--- src/rtl/grid_arb_pkg.sv ---
// Shared types and defaults for the Grid_Mem port-A arbiter.
// Holds the arbiter state encoding and default grid geometry.
package grid_arb_pkg;

  localparam int ADDR_W_DEF = 8;
  localparam int DATA_W_DEF = 8;
  localparam int GRID_DEPTH = 2 ** ADDR_W_DEF;

  typedef enum logic [1:0] {
    ST_IDLE,
    ST_OWN0,
    ST_OWN1,
    ST_CLEAR
  } arb_st_e;

endpackage

--- src/rtl/grid_port_arbiter_if.sv ---
// Port-A bundle: two requesters, clear control and the Grid_Mem side.
// slave = arbiter view, master = requesters/memory view.
interface grid_port_arbiter_if #(
  parameter int ADDR_W = 8,
  parameter int DATA_W = 8
) ();

  logic              req0;
  logic              req1;
  logic [ADDR_W-1:0] addr0;
  logic [ADDR_W-1:0] addr1;
  logic [DATA_W-1:0] wdata0;
  logic [DATA_W-1:0] wdata1;
  logic              we0;
  logic              we1;
  logic              gnt0;
  logic              gnt1;
  logic              rvalid0;
  logic              rvalid1;
  logic [DATA_W-1:0] rdata;
  logic              clear_start;
  logic              clear_busy;
  logic              clear_done;
  logic [ADDR_W-1:0] mem_addr;
  logic [DATA_W-1:0] mem_data;
  logic              mem_we;
  logic [DATA_W-1:0] mem_q;

  modport slave (
    input  req0, req1, addr0, addr1,
    input  wdata0, wdata1, we0, we1,
    input  clear_start, mem_q,
    output gnt0, gnt1, rvalid0, rvalid1,
    output rdata, clear_busy, clear_done,
    output mem_addr, mem_data, mem_we
  );

  modport master (
    output req0, req1, addr0, addr1,
    output wdata0, wdata1, we0, we1,
    output clear_start, mem_q,
    input  gnt0, gnt1, rvalid0, rvalid1,
    input  rdata, clear_busy, clear_done,
    input  mem_addr, mem_data, mem_we
  );

endinterface

--- src/rtl/grid_clear_sweep.sv ---
// Address sweep for the clear engine: counts 0..max while run_i is high,
// flags the last address and pulses done_o the cycle after it.
module grid_clear_sweep #(
  parameter int ADDR_W = 8
) (
  input  logic              clk,
  input  logic              rst_n,
  input  logic              run_i,
  output logic [ADDR_W-1:0] addr_o,
  output logic              last_o,
  output logic              done_o
);

  logic [ADDR_W-1:0] cnt_q, cnt_d;
  logic              done_q, done_d;

  assign addr_o = cnt_q;
  assign last_o = (cnt_q == '1);
  assign done_o = done_q;

  // Return to 0 after the last address so the next sweep starts clean.
  always_comb begin
    cnt_d  = cnt_q;
    done_d = run_i & last_o;
    if (run_i) begin
      cnt_d = last_o ? '0 : cnt_q + 1'b1;
    end
  end

  always_ff @(posedge clk or negedge rst_n) begin
    if (!rst_n) begin
      cnt_q  <= '0;
      done_q <= 1'b0;
    end else begin
      cnt_q  <= cnt_d;
      done_q <= done_d;
    end
  end

endmodule

--- src/rtl/grid_port_arbiter.sv ---
// Owner of Grid_Mem port A: round-robin between two requesters
// plus a zero-fill clear engine that runs after reset and on demand.
module grid_port_arbiter
  import grid_arb_pkg::*;
#(
  parameter int ADDR_W         = ADDR_W_DEF,
  parameter int DATA_W         = DATA_W_DEF,
  parameter bit CLEAR_ON_RESET = 1'b1
) (
  input  logic                clk,
  input  logic                reset,
  grid_port_arbiter_if.slave  bus
);

  arb_st_e st_q, st_d, idle_nxt;
  logic    last_q, last_d;
  logic    pend_q, pend_d;
  logic    rv0_q, rv0_d;
  logic    rv1_q, rv1_d;

  logic              own0, own1, clr;
  logic              clear_req;
  logic [ADDR_W-1:0] sw_addr;
  logic              sw_last;
  logic              sw_done;

  assign own0 = (st_q == ST_OWN0);
  assign own1 = (st_q == ST_OWN1);
  assign clr  = (st_q == ST_CLEAR);

  // A start pulse arriving this cycle already beats any requester.
  assign clear_req = pend_q | bus.clear_start;

  grid_clear_sweep #(
    .ADDR_W (ADDR_W)
  ) u_sweep (
    .clk    (clk),
    .rst_n  (reset),
    .run_i  (clr),
    .addr_o (sw_addr),
    .last_o (sw_last),
    .done_o (sw_done)
  );

  always_comb begin
    idle_nxt = ST_IDLE;
    if (clear_req) begin
      idle_nxt = ST_CLEAR;
    end else if (bus.req0 & bus.req1) begin
      idle_nxt = last_q ? ST_OWN0 : ST_OWN1;
    end else if (bus.req0) begin
      idle_nxt = ST_OWN0;
    end else if (bus.req1) begin
      idle_nxt = ST_OWN1;
    end
  end

  always_comb begin
    st_d = st_q;
    unique case (st_q)
      ST_IDLE:  st_d = idle_nxt;
      ST_OWN0:  if (!bus.req0) st_d = idle_nxt;
      ST_OWN1:  if (!bus.req1) st_d = idle_nxt;
      ST_CLEAR: if (sw_last) st_d = ST_IDLE;
      default:  st_d = ST_IDLE;
    endcase
  end

  always_comb begin
    last_d = last_q;
    if (st_d == ST_OWN0) begin
      last_d = 1'b0;
    end else if (st_d == ST_OWN1) begin
      last_d = 1'b1;
    end
    pend_d = pend_q;
    if (bus.clear_start && !clr) begin
      pend_d = 1'b1;
    end
    if (st_d == ST_CLEAR) begin
      pend_d = 1'b0;
    end
    rv0_d = own0 & bus.req0 & ~bus.we0;
    rv1_d = own1 & bus.req1 & ~bus.we1;
  end

  always_ff @(posedge clk or negedge reset) begin
    if (!reset) begin
      st_q   <= ST_IDLE;
      last_q <= 1'b1;
      pend_q <= CLEAR_ON_RESET;
      rv0_q  <= 1'b0;
      rv1_q  <= 1'b0;
    end else begin
      st_q   <= st_d;
      last_q <= last_d;
      pend_q <= pend_d;
      rv0_q  <= rv0_d;
      rv1_q  <= rv1_d;
    end
  end

  // Gating we with req keeps the release cycle from writing.
  always_comb begin
    bus.mem_addr = '0;
    bus.mem_data = '0;
    bus.mem_we   = 1'b0;
    unique case (1'b1)
      own0: begin
        bus.mem_addr = bus.addr0;
        bus.mem_data = bus.wdata0;
        bus.mem_we   = bus.we0 & bus.req0;
      end
      own1: begin
        bus.mem_addr = bus.addr1;
        bus.mem_data = bus.wdata1;
        bus.mem_we   = bus.we1 & bus.req1;
      end
      clr: begin
        bus.mem_addr = sw_addr;
        bus.mem_we   = 1'b1;
      end
      default: ;
    endcase
  end

  assign bus.gnt0       = own0;
  assign bus.gnt1       = own1;
  assign bus.rvalid0    = rv0_q;
  assign bus.rvalid1    = rv1_q;
  assign bus.rdata      = bus.mem_q;
  assign bus.clear_busy = pend_q | clr;
  assign bus.clear_done = sw_done;

endmodule

--- src/flat_wrapper.sv ---
// flat-port wrapper written by rule: the top's interface ports become plain ports
module grid_port_arbiter_flat import grid_arb_pkg::*;
#(
  parameter int ADDR_W         = ADDR_W_DEF,
  parameter int DATA_W         = DATA_W_DEF,
  parameter bit CLEAR_ON_RESET = 1'b1
)
  (clk, reset, bus_req0, bus_req1, bus_addr0, bus_addr1, bus_wdata0, bus_wdata1, bus_we0, bus_we1, bus_clear_start, bus_mem_q, bus_gnt0, bus_gnt1, bus_rvalid0, bus_rvalid1, bus_rdata, bus_clear_busy, bus_clear_done, bus_mem_addr, bus_mem_data, bus_mem_we);
  grid_port_arbiter_if #(.ADDR_W(ADDR_W), .DATA_W(DATA_W)) bus_i ();
  input  logic clk;
  input  logic reset;
  input wire logic [$bits(bus_i.req0)-1:0] bus_req0;
  input wire logic [$bits(bus_i.req1)-1:0] bus_req1;
  input wire logic [$bits(bus_i.addr0)-1:0] bus_addr0;
  input wire logic [$bits(bus_i.addr1)-1:0] bus_addr1;
  input wire logic [$bits(bus_i.wdata0)-1:0] bus_wdata0;
  input wire logic [$bits(bus_i.wdata1)-1:0] bus_wdata1;
  input wire logic [$bits(bus_i.we0)-1:0] bus_we0;
  input wire logic [$bits(bus_i.we1)-1:0] bus_we1;
  input wire logic [$bits(bus_i.clear_start)-1:0] bus_clear_start;
  input wire logic [$bits(bus_i.mem_q)-1:0] bus_mem_q;
  output wire logic [$bits(bus_i.gnt0)-1:0] bus_gnt0;
  output wire logic [$bits(bus_i.gnt1)-1:0] bus_gnt1;
  output wire logic [$bits(bus_i.rvalid0)-1:0] bus_rvalid0;
  output wire logic [$bits(bus_i.rvalid1)-1:0] bus_rvalid1;
  output wire logic [$bits(bus_i.rdata)-1:0] bus_rdata;
  output wire logic [$bits(bus_i.clear_busy)-1:0] bus_clear_busy;
  output wire logic [$bits(bus_i.clear_done)-1:0] bus_clear_done;
  output wire logic [$bits(bus_i.mem_addr)-1:0] bus_mem_addr;
  output wire logic [$bits(bus_i.mem_data)-1:0] bus_mem_data;
  output wire logic [$bits(bus_i.mem_we)-1:0] bus_mem_we;
  assign bus_i.req0 = bus_req0;
  assign bus_i.req1 = bus_req1;
  assign bus_i.addr0 = bus_addr0;
  assign bus_i.addr1 = bus_addr1;
  assign bus_i.wdata0 = bus_wdata0;
  assign bus_i.wdata1 = bus_wdata1;
  assign bus_i.we0 = bus_we0;
  assign bus_i.we1 = bus_we1;
  assign bus_i.clear_start = bus_clear_start;
  assign bus_i.mem_q = bus_mem_q;
  assign bus_gnt0 = bus_i.gnt0;
  assign bus_gnt1 = bus_i.gnt1;
  assign bus_rvalid0 = bus_i.rvalid0;
  assign bus_rvalid1 = bus_i.rvalid1;
  assign bus_rdata = bus_i.rdata;
  assign bus_clear_busy = bus_i.clear_busy;
  assign bus_clear_done = bus_i.clear_done;
  assign bus_mem_addr = bus_i.mem_addr;
  assign bus_mem_data = bus_i.mem_data;
  assign bus_mem_we = bus_i.mem_we;
  grid_port_arbiter #(.ADDR_W(ADDR_W), .DATA_W(DATA_W), .CLEAR_ON_RESET(CLEAR_ON_RESET)) u_core (.clk(clk), .reset(reset), .bus(bus_i));
endmodule
--- config.mk ---
export PLATFORM = asap7
export DESIGN_NAME = grid_port_arbiter_flat
export DESIGN_NICKNAME = d
export VERILOG_FILES = /design/src/rtl/grid_arb_pkg.sv /design/src/rtl/grid_port_arbiter_if.sv /design/src/rtl/grid_clear_sweep.sv /design/src/rtl/grid_port_arbiter.sv /design/src/flat_wrapper.sv
export SDC_FILE = /design/constraint.sdc
export NUM_CORES = 1
export LEC_CHECK = 0
export ABC_AREA = 1
export BUFFER_PORTS_ARGS = -buffer_cell BUFx2_ASAP7_75t_R
export CAP_MARGIN = 15
export CORE_ASPECT_RATIO = 1.75
export CORE_UTILIZATION = 44
export CORNER = BC
export CTS_CLUSTER_SIZE = 14
export DETAILED_ROUTE_END_ITERATION = 8
export PLACE_DENSITY = 0.85
export SKIP_CTS_REPAIR_TIMING = 1
export SLEW_MARGIN = 30
export SYNTH_ARGS = -nofsm -noshare
export SYNTH_HDL_FRONTEND = slang
export SYNTH_SLANG_ARGS = --single-unit
--- constraint.sdc ---
# times in ps, capacitances in fF
create_clock -name clk -period 250 [get_ports clk]
set_clock_uncertainty 10 [all_clocks]
set_input_delay 12.5 -clock clk [delete_from_list [all_inputs] [get_ports clk]]
set_output_delay 12.5 -clock clk [all_outputs]
set_load 3 [all_outputs]
==> results.sh, run 1 <==
export IMPL_status="complete, no violations"
export IMPL_grt_pass1_wl_um=596
export IMPL_fmax_mhz=4270
export IMPL_grt_overflow=0
export IMPL_hold_class="input port to flop"
export IMPL_min_path_cells=4
export IMPL_fin_crit_sh_pct=93.6
export IMPL_hpwl_um=337
export IMPL_slowest_delay_ps=58
export IMPL_synth_area_sq_um=15.8
export IMPL_power_density_mw_per_mm2=29000
export IMPL_yosysTopAreaCell="DFFASRHQNx1"
export IMPL_path_clk_slew_ps=20
export IMPL_synth_cells=117
export IMPL_fin_hold_ws_ps=5.23
export IMPL_antenna_left=0
export IMPL_syn2layout_area_growth_pct=45.0
export IMPL_via_count=1363
export IMPL_synth_top_area_share_pct=35.9
export IMPL_required_ps=228
export IMPL_num_antenna_cells=0
export IMPL_first_global_vias=1295
export IMPL_cp_buffers_inverters=2
export IMPL_row_count=29
export IMPL_slew_headroom_pct=78.1
export IMPL_fillers=209
export IMPL_cts_path_max_buffers=2
export IMPL_core_region_area_sq_um=35.1
export IMPL_cts_inserted_buffers=3
export IMPL_ff2ff_path_depth=5
export IMPL_fp_dieArea_sq_um=64.9
export IMPL_synth_most_common_cell="DFFASRHQNx1"
export IMPL_cts_tree="built"
export IMPL_finalCoreUtilization_pct=65.4
export IMPL_place_inst=240
export IMPL_fin_tns_setup_ps=0
export IMPL_peakVddDrop_v=0.00997
export IMPL_portBuffers=61
export IMPL_worst_setup_path_start_kind="flop"
export IMPL_crit_chain="INVx2 > NOR2x1 > AO22x1 > AO21x1 > BUFx2"
export IMPL_cts_root_buf="BUFx2"
export IMPL_period_needed_ps=234
export IMPL_avgSynthCellArea_sq_um=0.135
export IMPL_layout_nets=245
export IMPL_clk_latency_ps=32
export IMPL_cts_max_level=1
export IMPL_ys_seq_area_share_pct=35.9
export IMPL_synth_top_flop_cell="DFFASRHQNx1"
export IMPL_slew_viol_final=0
export IMPL_async_reset_ff_share_pct=100
export IMPL_crit_slowest_cell="DFFASRHQNx1"
export IMPL_yosys_top_cells_count="DFFASRHQNx1 (15), INVx1 (14), AO22x1 (11), NOR2x1 (11), BUFx2 (10)"
export IMPL_worstMarginPinSlew_ps=70.2
export IMPL_via_per_inst=5.35
export IMPL_worst_endpoint_arrival_ps=211
export IMPL_drive_gt1_share_pct=50.3
export IMPL_yosysUniqueCellTypes=24
export IMPL_final_hold_violation_count=0
export IMPL_worst_path_stages=5
export IMPL_worst_setup_path_end_kind="output port"
export IMPL_path_max_fanout=18
export IMPL_yosysWarnings=1
export IMPL_routed_wirelength_um=384
export IMPL_synth_seq_cells=15
export IMPL_critPathTopFamily="flip-flops"
export IMPL_path_class="flop to output port"
export IMPL_setup_violations=0
export IMPL_synth_area_leaders="DFFASRHQNx1 (36%), AO22x1 (9.1%), NOR2x1 (6.1%)"
export IMPL_grt_max_degree=19
export IMPL_start_util_pct=45.1
export IMPL_ios=78
export IMPL_cts_sinks=15
export IMPL_final_cells=255
export IMPL_drt_initial_drc_count=37
export IMPL_rsz0062_at_grt="no"
export IMPL_avgRoutedWirePerCell_um=1.51
export IMPL_leakagePower_nw=10.9
export IMPL_die_h_um=9.93
export IMPL_die_w_um=6.53
export IMPL_gp_congestion=0.510
export IMPL_drc=0
export IMPL_first_pass_iters=4
export IMPL_grtUsageTotal_pct=7.25
export IMPL_maxCapViolations=0
worst reg2reg max path: cells and delay by family (launching register included):
| kind | cells | stage delay (ps) |
|---|---|---|
| buffers and inverters | 1 | 23 |
| DFF | 1 | 64 |
| and+or+nand+nor | 3 | 67 |
| AOI/OAI and AO/OA | 1 | 18 |
layer usage:
metal  wire length (um)  GRT usage, %
M7                    0             0
M6                    0         0.105
M5                   19          3.21
M4                   43          2.89
M3                  194          15.0
M2                  127          14.1
state kept, by name, indices dropped and copies added (netlist names):
register               cells
u_core.bus.rvalid1         1
u_core.pend_q              1
u_core.u_sweep.addr_o      8
u_core.last_q              1
u_core.st_q                2
u_core.bus.rvalid0         1
u_core.u_sweep.done_o      1
per-stage QoR:
step	power (mW)	area, sq um	setup WS [ps]
2_1_floorplan	0.507	16.4	69.6
3_3_place_gp	0.609	21.8	59.7
3_5_place_dp	0.616	21.8	54.8
4_1_cts	0.665	22.1	17.3
5_1_grt	0.693	22.9	9.27
6_report	0.665	22.9	16.0
kinds of logic after synthesis:
kind of cell | Yosys count | share of synthesized area [%]
compound gates | 34 | 26.3
xor+xnor | 4 | 4.06
buf+inv | 28 | 10.2
flops | 15 | 35.9
other cells | 1 | 0.276
simple gates | 35 | 23.2
area by class of cell:
| class | instances | area, sq um | share of cell area (%) |
|---|---|---|---|
| clock buffer | 4 | 0.292 | 1.27 |
| inverter | 18 | 0.889 | 3.88 |
| multi-input combinational | 73 | 8.47 | 36.9 |
| sequential | 15 | 5.69 | 24.8 |
| tap | 58 | 1.69 | 7.37 |
| tie | 15 | 0.656 | 2.86 |
| timing repair buffer | 72 | 5.25 | 22.9 |
cell usage in the layout, fill, tap and decap left out, drive strengths merged:
| master | Yosys | final |
|---|---|---|
| NOR2 | 12 | 12 |
| AND2 | 5 | 5 |
| BUF | 10 | 76 |
| NAND3 | 1 | 1 |
| OA21 | 2 | 2 |
| DFFASRHQN | 15 | 15 |
| INV | 18 | 18 |
| XOR2 | 2 | 2 |
| TIEHI | 1 | 15 |
| OR2 | 1 | 1 |
| NAND2 | 11 | 11 |
| AOI21 | 7 | 7 |
| AO221 | 6 | 6 |
| XNOR2 | 2 | 2 |
| OAI21 | 4 | 4 |
| AO22 | 11 | 11 |
| AO21 | 4 | 4 |
| AND3 | 5 | 5 |
worst paths after layout:
path                                                from                       end  slack, ps
worst max-delay path                      u_core.st_q[1]           bus_mem_addr[3]         16
worst min-delay path                            bus_req1            u_core.st_q[1]          5
worst max register to register            u_core.st_q[0]  u_core.u_sweep.addr_o[5]         55
worst min register to register  u_core.u_sweep.addr_o[4]  u_core.u_sweep.addr_o[4]         36
max in group asynchronous                          reset             u_core.last_q        190
min in group asynchronous                          reset     u_core.u_sweep.done_o         10
where the power goes:
group          internal [mW]  switching, mW
sequential             0.129         0.0382
clock                 0.0213         0.0280
combinational          0.202          0.246
Power figures use the tool's default switching activity.
==> inputs of run 2 (changes only) <==
--- a/config.mk
+++ b/config.mk
@@ -5,11 +5,10 @@
 export SDC_FILE = /design/constraint.sdc
 export NUM_CORES = 1
 export LEC_CHECK = 0
-export ABC_AREA = 1
 export BUFFER_PORTS_ARGS = -buffer_cell BUFx2_ASAP7_75t_R
 export CAP_MARGIN = 15
 export CORE_ASPECT_RATIO = 1.75
-export CORE_UTILIZATION = 44
+export CORE_UTILIZATION = 45
 export CORNER = BC
 export CTS_CLUSTER_SIZE = 14
 export DETAILED_ROUTE_END_ITERATION = 8
@@ -18,4 +17,6 @@
 export SLEW_MARGIN = 30
 export SYNTH_ARGS = -nofsm -noshare
 export SYNTH_HDL_FRONTEND = slang
+export SYNTH_HIERARCHICAL = 1
+export SYNTH_MINIMUM_KEEP_SIZE = 0
 export SYNTH_SLANG_ARGS = --single-unit
==> results.sh, run 2 <==
export IMPL_status="complete, no violations"
export IMPL_setup_slack_ps=12.7
export IMPL_ys_seq_area_share_pct=34.1
export IMPL_drc=0
export IMPL_yosys_top_cells_count="AO21x1 (22), INVx1 (19), DFFASRHQNx1 (15), AND2x2 (14), BUFx2 (13)"
export IMPL_yosysTopAreaCell="DFFASRHQNx1"
export IMPL_yosysWarnings=34
export IMPL_core_region_area_sq_um=35.5
export IMPL_ff2ff_path_depth=5
export IMPL_cts_path_max_buffers=2
export IMPL_min_path_cells=3
export IMPL_via_per_inst=5.39
export IMPL_setup_violations=0
export IMPL_slew_viol_final=0
export IMPL_cts_root_buf="BUFx2"
export IMPL_period_needed_ps=237
export IMPL_hpwl_um=332
export IMPL_drt_initial_drc_count=41
export IMPL_gp_congestion=0.515
export IMPL_final_hold_violation_count=0
export IMPL_layout_nets=260
export IMPL_power_density_mw_per_mm2=20400
export IMPL_final_common_cell="BUFx2"
export IMPL_fp_dieArea_sq_um=66.4
export IMPL_ff_latch_area_sq_um=5.69
export IMPL_synth_area_sq_um=16.7
export IMPL_synth_top_area_share_pct=34.1
export IMPL_dp_slack_ps=47.9
export IMPL_worst_setup_path_start_kind="flop"
export IMPL_maxCapViolations=0
export IMPL_drive_gt1_share_pct=49.1
export IMPL_clk_latency_ps=31
export IMPL_fmax_mhz=4210
export IMPL_grt_overflow=0
export IMPL_via_count=1454
export IMPL_ios=78
export IMPL_cts_sinks=15
export IMPL_path_class="flop to output port"
export IMPL_path_max_fanout=16
export IMPL_hold_class="input port to flop"
export IMPL_synth_area_leaders="DFFASRHQNx1 (34%), AO21x1 (12%), AND2x2 (7.3%)"
export IMPL_leakagePower_nw=12.7
export IMPL_num_antenna_cells=0
export IMPL_grtUsageTotal_pct=7.09
export IMPL_row_count=29
export IMPL_multiInputGateArea_sq_um=8.89
export IMPL_die_w_um=6.60
export IMPL_required_ps=228
export IMPL_worst_setup_path_end_kind="output port"
export IMPL_grt_max_degree=17
export IMPL_total_power_mw=0.480
export IMPL_antenna_left=0
export IMPL_synth_most_common_cell="AO21x1"
export IMPL_largest_reg_flops=8
export IMPL_rsz0062_at_grt="no"
export IMPL_die_h_um=10.1
export IMPL_portBuffers=61
export IMPL_worst_endpoint_arrival_ps=215
export IMPL_synth_cells=136
export IMPL_avgSynthCellArea_sq_um=0.123
export IMPL_fin_tns_setup_ps=0
export IMPL_cts_inserted_buffers=3
export IMPL_fillers=199
export IMPL_start_util_pct=47.0
export IMPL_avgRoutedWirePerCell_um=1.43
export IMPL_worstMarginPinSlew_ps=69.7
export IMPL_first_global_vias=1349
export IMPL_syn2layout_area_growth_pct=40.8
export IMPL_final_cells=270
export IMPL_path_clk_slew_ps=20
export IMPL_synth_seq_cells=15
export IMPL_first_pass_iters=2
export IMPL_layout_common_cells="BUFx2 (75), AO21x1 (22), INVx1 (19), DFFASRHQNx1 (15), TIEHIx1 (15)"
export IMPL_cts_tree="built"
export IMPL_synth_top_flop_cell="DFFASRHQNx1"
export IMPL_yosysUniqueCellTypes=26
export IMPL_routed_wirelength_um=387
export IMPL_slew_headroom_pct=78.2
export IMPL_place_inst=256
export IMPL_finalCoreUtilization_pct=66.1
export IMPL_fin_crit_sh_pct=94.9
export IMPL_cts_max_level=1
export IMPL_grt_pass1_wl_um=599
export IMPL_peakVddDrop_v=0.00665
export IMPL_async_reset_ff_share_pct=100
-- run 2: cell types whose count changed after synthesis, moves of 4 or more --
cell | previous run | this run
INVx1 | 14 | 19
AOI21x1 | 7 | 0
AO221x1 | 6 | 0
AO21x1 | 4 | 22
AND3x1 | 4 | 10
NOR2x1 | 11 | 4
NAND2x2 | 4 | 0
AND2x2 | 5 | 14
-- run 2: power breakdown --
part           internal, mW  leakage (nW)  switching [mW]
Clock                0.0213         0.174          0.0279
Combinational         0.150          10.8           0.129
Sequential            0.121          1.70          0.0317
Total                 0.292          12.7           0.188
-- run 2: worst paths after layout --
kind	from	end	slack (ps)
min in group asynchronous	reset	u_core/u_sweep/addr_o[6]	8
max in group asynchronous	reset	u_core/pend_q	193
worst min register to register	u_core/u_sweep/addr_o[7]	u_core/u_sweep/addr_o[7]	37
worst max register to register	u_core/u_sweep/addr_o[0]	u_core/pend_q	45
worst min-delay path	bus_clear_start	u_core/pend_q	0.8
worst max-delay path	u_core/st_q[0]	bus_mem_addr[5]	13
-- run 2: logic make-up after synthesis --
| logic type | Yosys count | share of synthesized area (%) |
|---|---|---|
| and+or+nand+nor | 42 | 23.3 |
| AOI/OAI and AO/OA | 36 | 23.2 |
| buffers and inverters | 34 | 12.1 |
| DFF | 15 | 34.1 |
| xor gates and xnor gates | 6 | 6.03 |
| other | 2 | 0.524 |
| adders and majority gates | 1 | 0.787 |
-- run 2: layout make-up --
type	count	area share (%)
clock buffer	4	1.24
tie	15	2.79
sequential	15	24.2
multi-input combinational	85	37.9
tap	58	7.20
inverter	20	3.91
timing repair buffer	73	22.8
-- run 2: through the flow --
step                hold WS, ps  cell area, sq um
CTS                       -26.3              22.8
global route              0.136              23.5
global placement           7.29              22.5
finish                    0.827              23.5
floorplan                 -23.3              17.2
detailed placement         7.32              22.5
-- run 2: critical path, stage by stage, from the launching register on --
cell and delay (ps):
DFFASRHQNx1 71, INVx1 33, BUFx3 29, AND3x1 20, AO21x1 11, BUFx2 17
-- run 2: layer usage --
| layer | global-route usage, % | wire [um] |
|---|---|---|
| M5 | 2.83 | 19 |
| M4 | 2.59 | 50 |
| M7 | 0 | 0 |
| M3 | 15.6 | 197 |
| M2 | 13.1 | 120 |
| M6 | 0.207 | 0 |
==> inputs of run 3 (changes only) <==
--- a/config.mk
+++ b/config.mk
@@ -5,6 +5,7 @@
 export SDC_FILE = /design/constraint.sdc
 export NUM_CORES = 1
 export LEC_CHECK = 0
+export ABC_AREA = 1
 export BUFFER_PORTS_ARGS = -buffer_cell BUFx2_ASAP7_75t_R
 export CAP_MARGIN = 15
 export CORE_ASPECT_RATIO = 1.75
@@ -12,7 +13,7 @@
 export CORNER = BC
 export CTS_CLUSTER_SIZE = 14
 export DETAILED_ROUTE_END_ITERATION = 8
-export PLACE_DENSITY = 0.85
+export PLACE_DENSITY = 0.84
 export SKIP_CTS_REPAIR_TIMING = 1
 export SLEW_MARGIN = 30
 export SYNTH_ARGS = -nofsm -noshare
==> results.sh, run 3 <==
export IMPL_via_per_inst=5.36
export IMPL_grtUsageTotal_pct=6.56
export IMPL_worst_endpoint_arrival_ps=216
export IMPL_slew_viol_final=0
export IMPL_grt_pass1_wl_um=596
export IMPL_die_w_um=6.77
export IMPL_worst_setup_path_start_kind="flop"
export IMPL_period_needed_ps=239
export IMPL_synth_cells=138
export IMPL_synth_area_sq_um=17.9
export IMPL_gp_congestion=0.485
export IMPL_num_antenna_cells=0
export IMPL_slew_headroom_pct=73.9
export IMPL_status="complete, no violations"
export IMPL_path_class="flop to output port"
export IMPL_ys_seq_area_share_pct=31.7
export IMPL_synth_area_leaders="DFFASRHQNx1 (32%), AO22x1 (12%), AOI21x1 (5.2%)"
export IMPL_die_h_um=10.4
export IMPL_yosysUniqueCellTypes=27
export IMPL_worstMarginPinSlew_ps=83.5
export IMPL_first_pass_iters=2
export IMPL_synth_most_common_cell="INVx1"
export IMPL_yosysWarnings=34
export IMPL_routed_wirelength_um=380
export IMPL_maxCapViolations=0
export IMPL_cts_root_buf="BUFx2"
export IMPL_avgRoutedWirePerCell_um=1.38
export IMPL_drc=0
export IMPL_synth_seq_cells=15
export IMPL_yosys_top_cells_count="INVx1 (18), AO22x1 (16), DFFASRHQNx1 (15), NOR2x1 (10)"
export IMPL_layout_nets=263
export IMPL_crit_slowest_cell="DFFASRHQNx1"
export IMPL_hpwl_um=319
export IMPL_critPathTopFamily="flip-flops"
export IMPL_largest_reg_flops=8
export IMPL_setup_slack_ps=11.1
export IMPL_core_region_area_sq_um=38.1
export IMPL_top_layer="M5"
export IMPL_ios=78
export IMPL_wl_m4_um=42
export IMPL_cts_path_max_buffers=2
export IMPL_hold_class="input port to flop"
export IMPL_dp_slack_ps=42.4
export IMPL_grt_overflow=0
export IMPL_final_common_cell="BUFx2"
export IMPL_fmax_mhz=4190
export IMPL_worst_setup_path_end_kind="output port"
export IMPL_layout_common_cells="BUFx2 (77), INVx1 (18), AO22x1 (16), DFFASRHQNx1 (15), TIEHIx1 (15)"
export IMPL_fp_dieArea_sq_um=70.1
export IMPL_leakagePower_nw=12.7
export IMPL_syn2layout_area_growth_pct=38.0
export IMPL_slowest_delay_ps=63
export IMPL_routedLengthm2_um=124
export IMPL_avgSynthCellArea_sq_um=0.130
export IMPL_first_global_vias=1370
export IMPL_required_ps=228
export IMPL_cts_tree="built"
export IMPL_path_max_fanout=20
export IMPL_start_util_pct=47.1
export IMPL_clk_latency_ps=32
export IMPL_final_hold_violation_count=0
export IMPL_cts_max_level=1
export IMPL_antenna_left=0
export IMPL_setup_violations=0
export IMPL_peakVddDrop_v=0.00605
export IMPL_cp_buffers_inverters=1
export IMPL_crit_chain="NOR2x1 > AO22x1 > AO21x1 > BUFx2"
export IMPL_yosysTopAreaCell="DFFASRHQNx1"
export IMPL_power_density_mw_per_mm2=21500
export IMPL_fin_tns_setup_ps=0
export IMPL_fin_crit_sh_pct=95.5
export IMPL_via_count=1475
export IMPL_async_reset_ff_share_pct=100
export IMPL_synth_top_area_share_pct=31.7
export IMPL_path_clk_slew_ps=20
export IMPL_row_count=30
export IMPL_m3_length_um=184
export IMPL_portBuffers=61
export IMPL_synth_top_flop_cell="DFFASRHQNx1"
export IMPL_cts_sinks=15
export IMPL_drive_gt1_share_pct=45.6
export IMPL_drt_initial_drc_count=17
export IMPL_cts_inserted_buffers=3
export IMPL_rsz0062_at_grt="no"
export IMPL_grt_max_degree=21
-- run 3: cell types whose count changed in the layout (fill, tap and decap cells not counted), sizes merged, moves of 6 or more --
cell and delta:
AND3 -6, NOR2 +9, NAND2 +8, AND2 -9, AO21 -14, AO22 +8
AOI21 +8
-- run 3: area by class of cell --
type | instances | area, sq um
fill | 212 | 13.3
multi-input combinational | 85 | 9.86
sequential | 15 | 5.69
tie | 15 | 0.656
tap | 60 | 1.75
clock buffer | 4 | 0.292
timing repair buffer | 75 | 5.50
inverter | 21 | 1.01
-- run 3: cell families after synthesis --
group	share of synthesized area (%)
simple gates	25.9
other cells	0.488
compound gates	25.4
flops	31.7
xor+xnor	3.66
buf+inv	12.8
-- run 3: worst paths after layout --
kind,startpoint,cells past startpoint,slack [ps],to
min reg2reg,u_core/u_sweep/addr_o[5],1,33,u_core/u_sweep/addr_o[5]
max in group asynchronous,reset,4,192,u_core/pend_q
min in group asynchronous,reset,4,9,u_core/u_sweep/addr_o[1]
max reg2reg,u_core/u_sweep/addr_o[2],9,33,u_core/st_q[0]
min,bus_req1,4,2,u_core/bus.rvalid1
max,u_core/st_q[0],4,11,bus_mem_addr[0]
-- run 3: metrics by stage --
| stage | total power, mW | util (%) | cell area [sq um] | hold WS (ps) | std cells |
|---|---|---|---|---|---|
| floorplan | 0.421 | - | 18.5 | -23.3 | 151 |
| CTS | 0.531 | 62.7 | 23.9 | -25.1 | 263 |
| detailed placement | 0.483 | 62.0 | 23.6 | 8.88 | 259 |
| finish | 0.532 | 65.0 | 24.7 | 2.04 | 275 |
| global route | 0.554 | 65.0 | 24.7 | 3.42 | 275 |
| global placement | 0.480 | 62.0 | 23.6 | 8.63 | 259 |
-- run 3: report_power, final --
| group | switching, mW | internal, mW |
|---|---|---|
| logic | 0.174 | 0.151 |
| clock network | 0.0282 | 0.0213 |
| registers | 0.0349 | 0.122 |
-- run 3: tightest hold or removal path, cell delays in order --
cell and delay, ps:
BUFx2 15, NAND2x2 11, NOR2x1 7, BUFx2 13
-- run 3: per-layer routing --
layer  vias up  track usage, %
M7           -               0
M6           0               0
M5           0            3.60
M4          45            2.14
M3          90            13.1
M2         760            13.2
M1         580               -
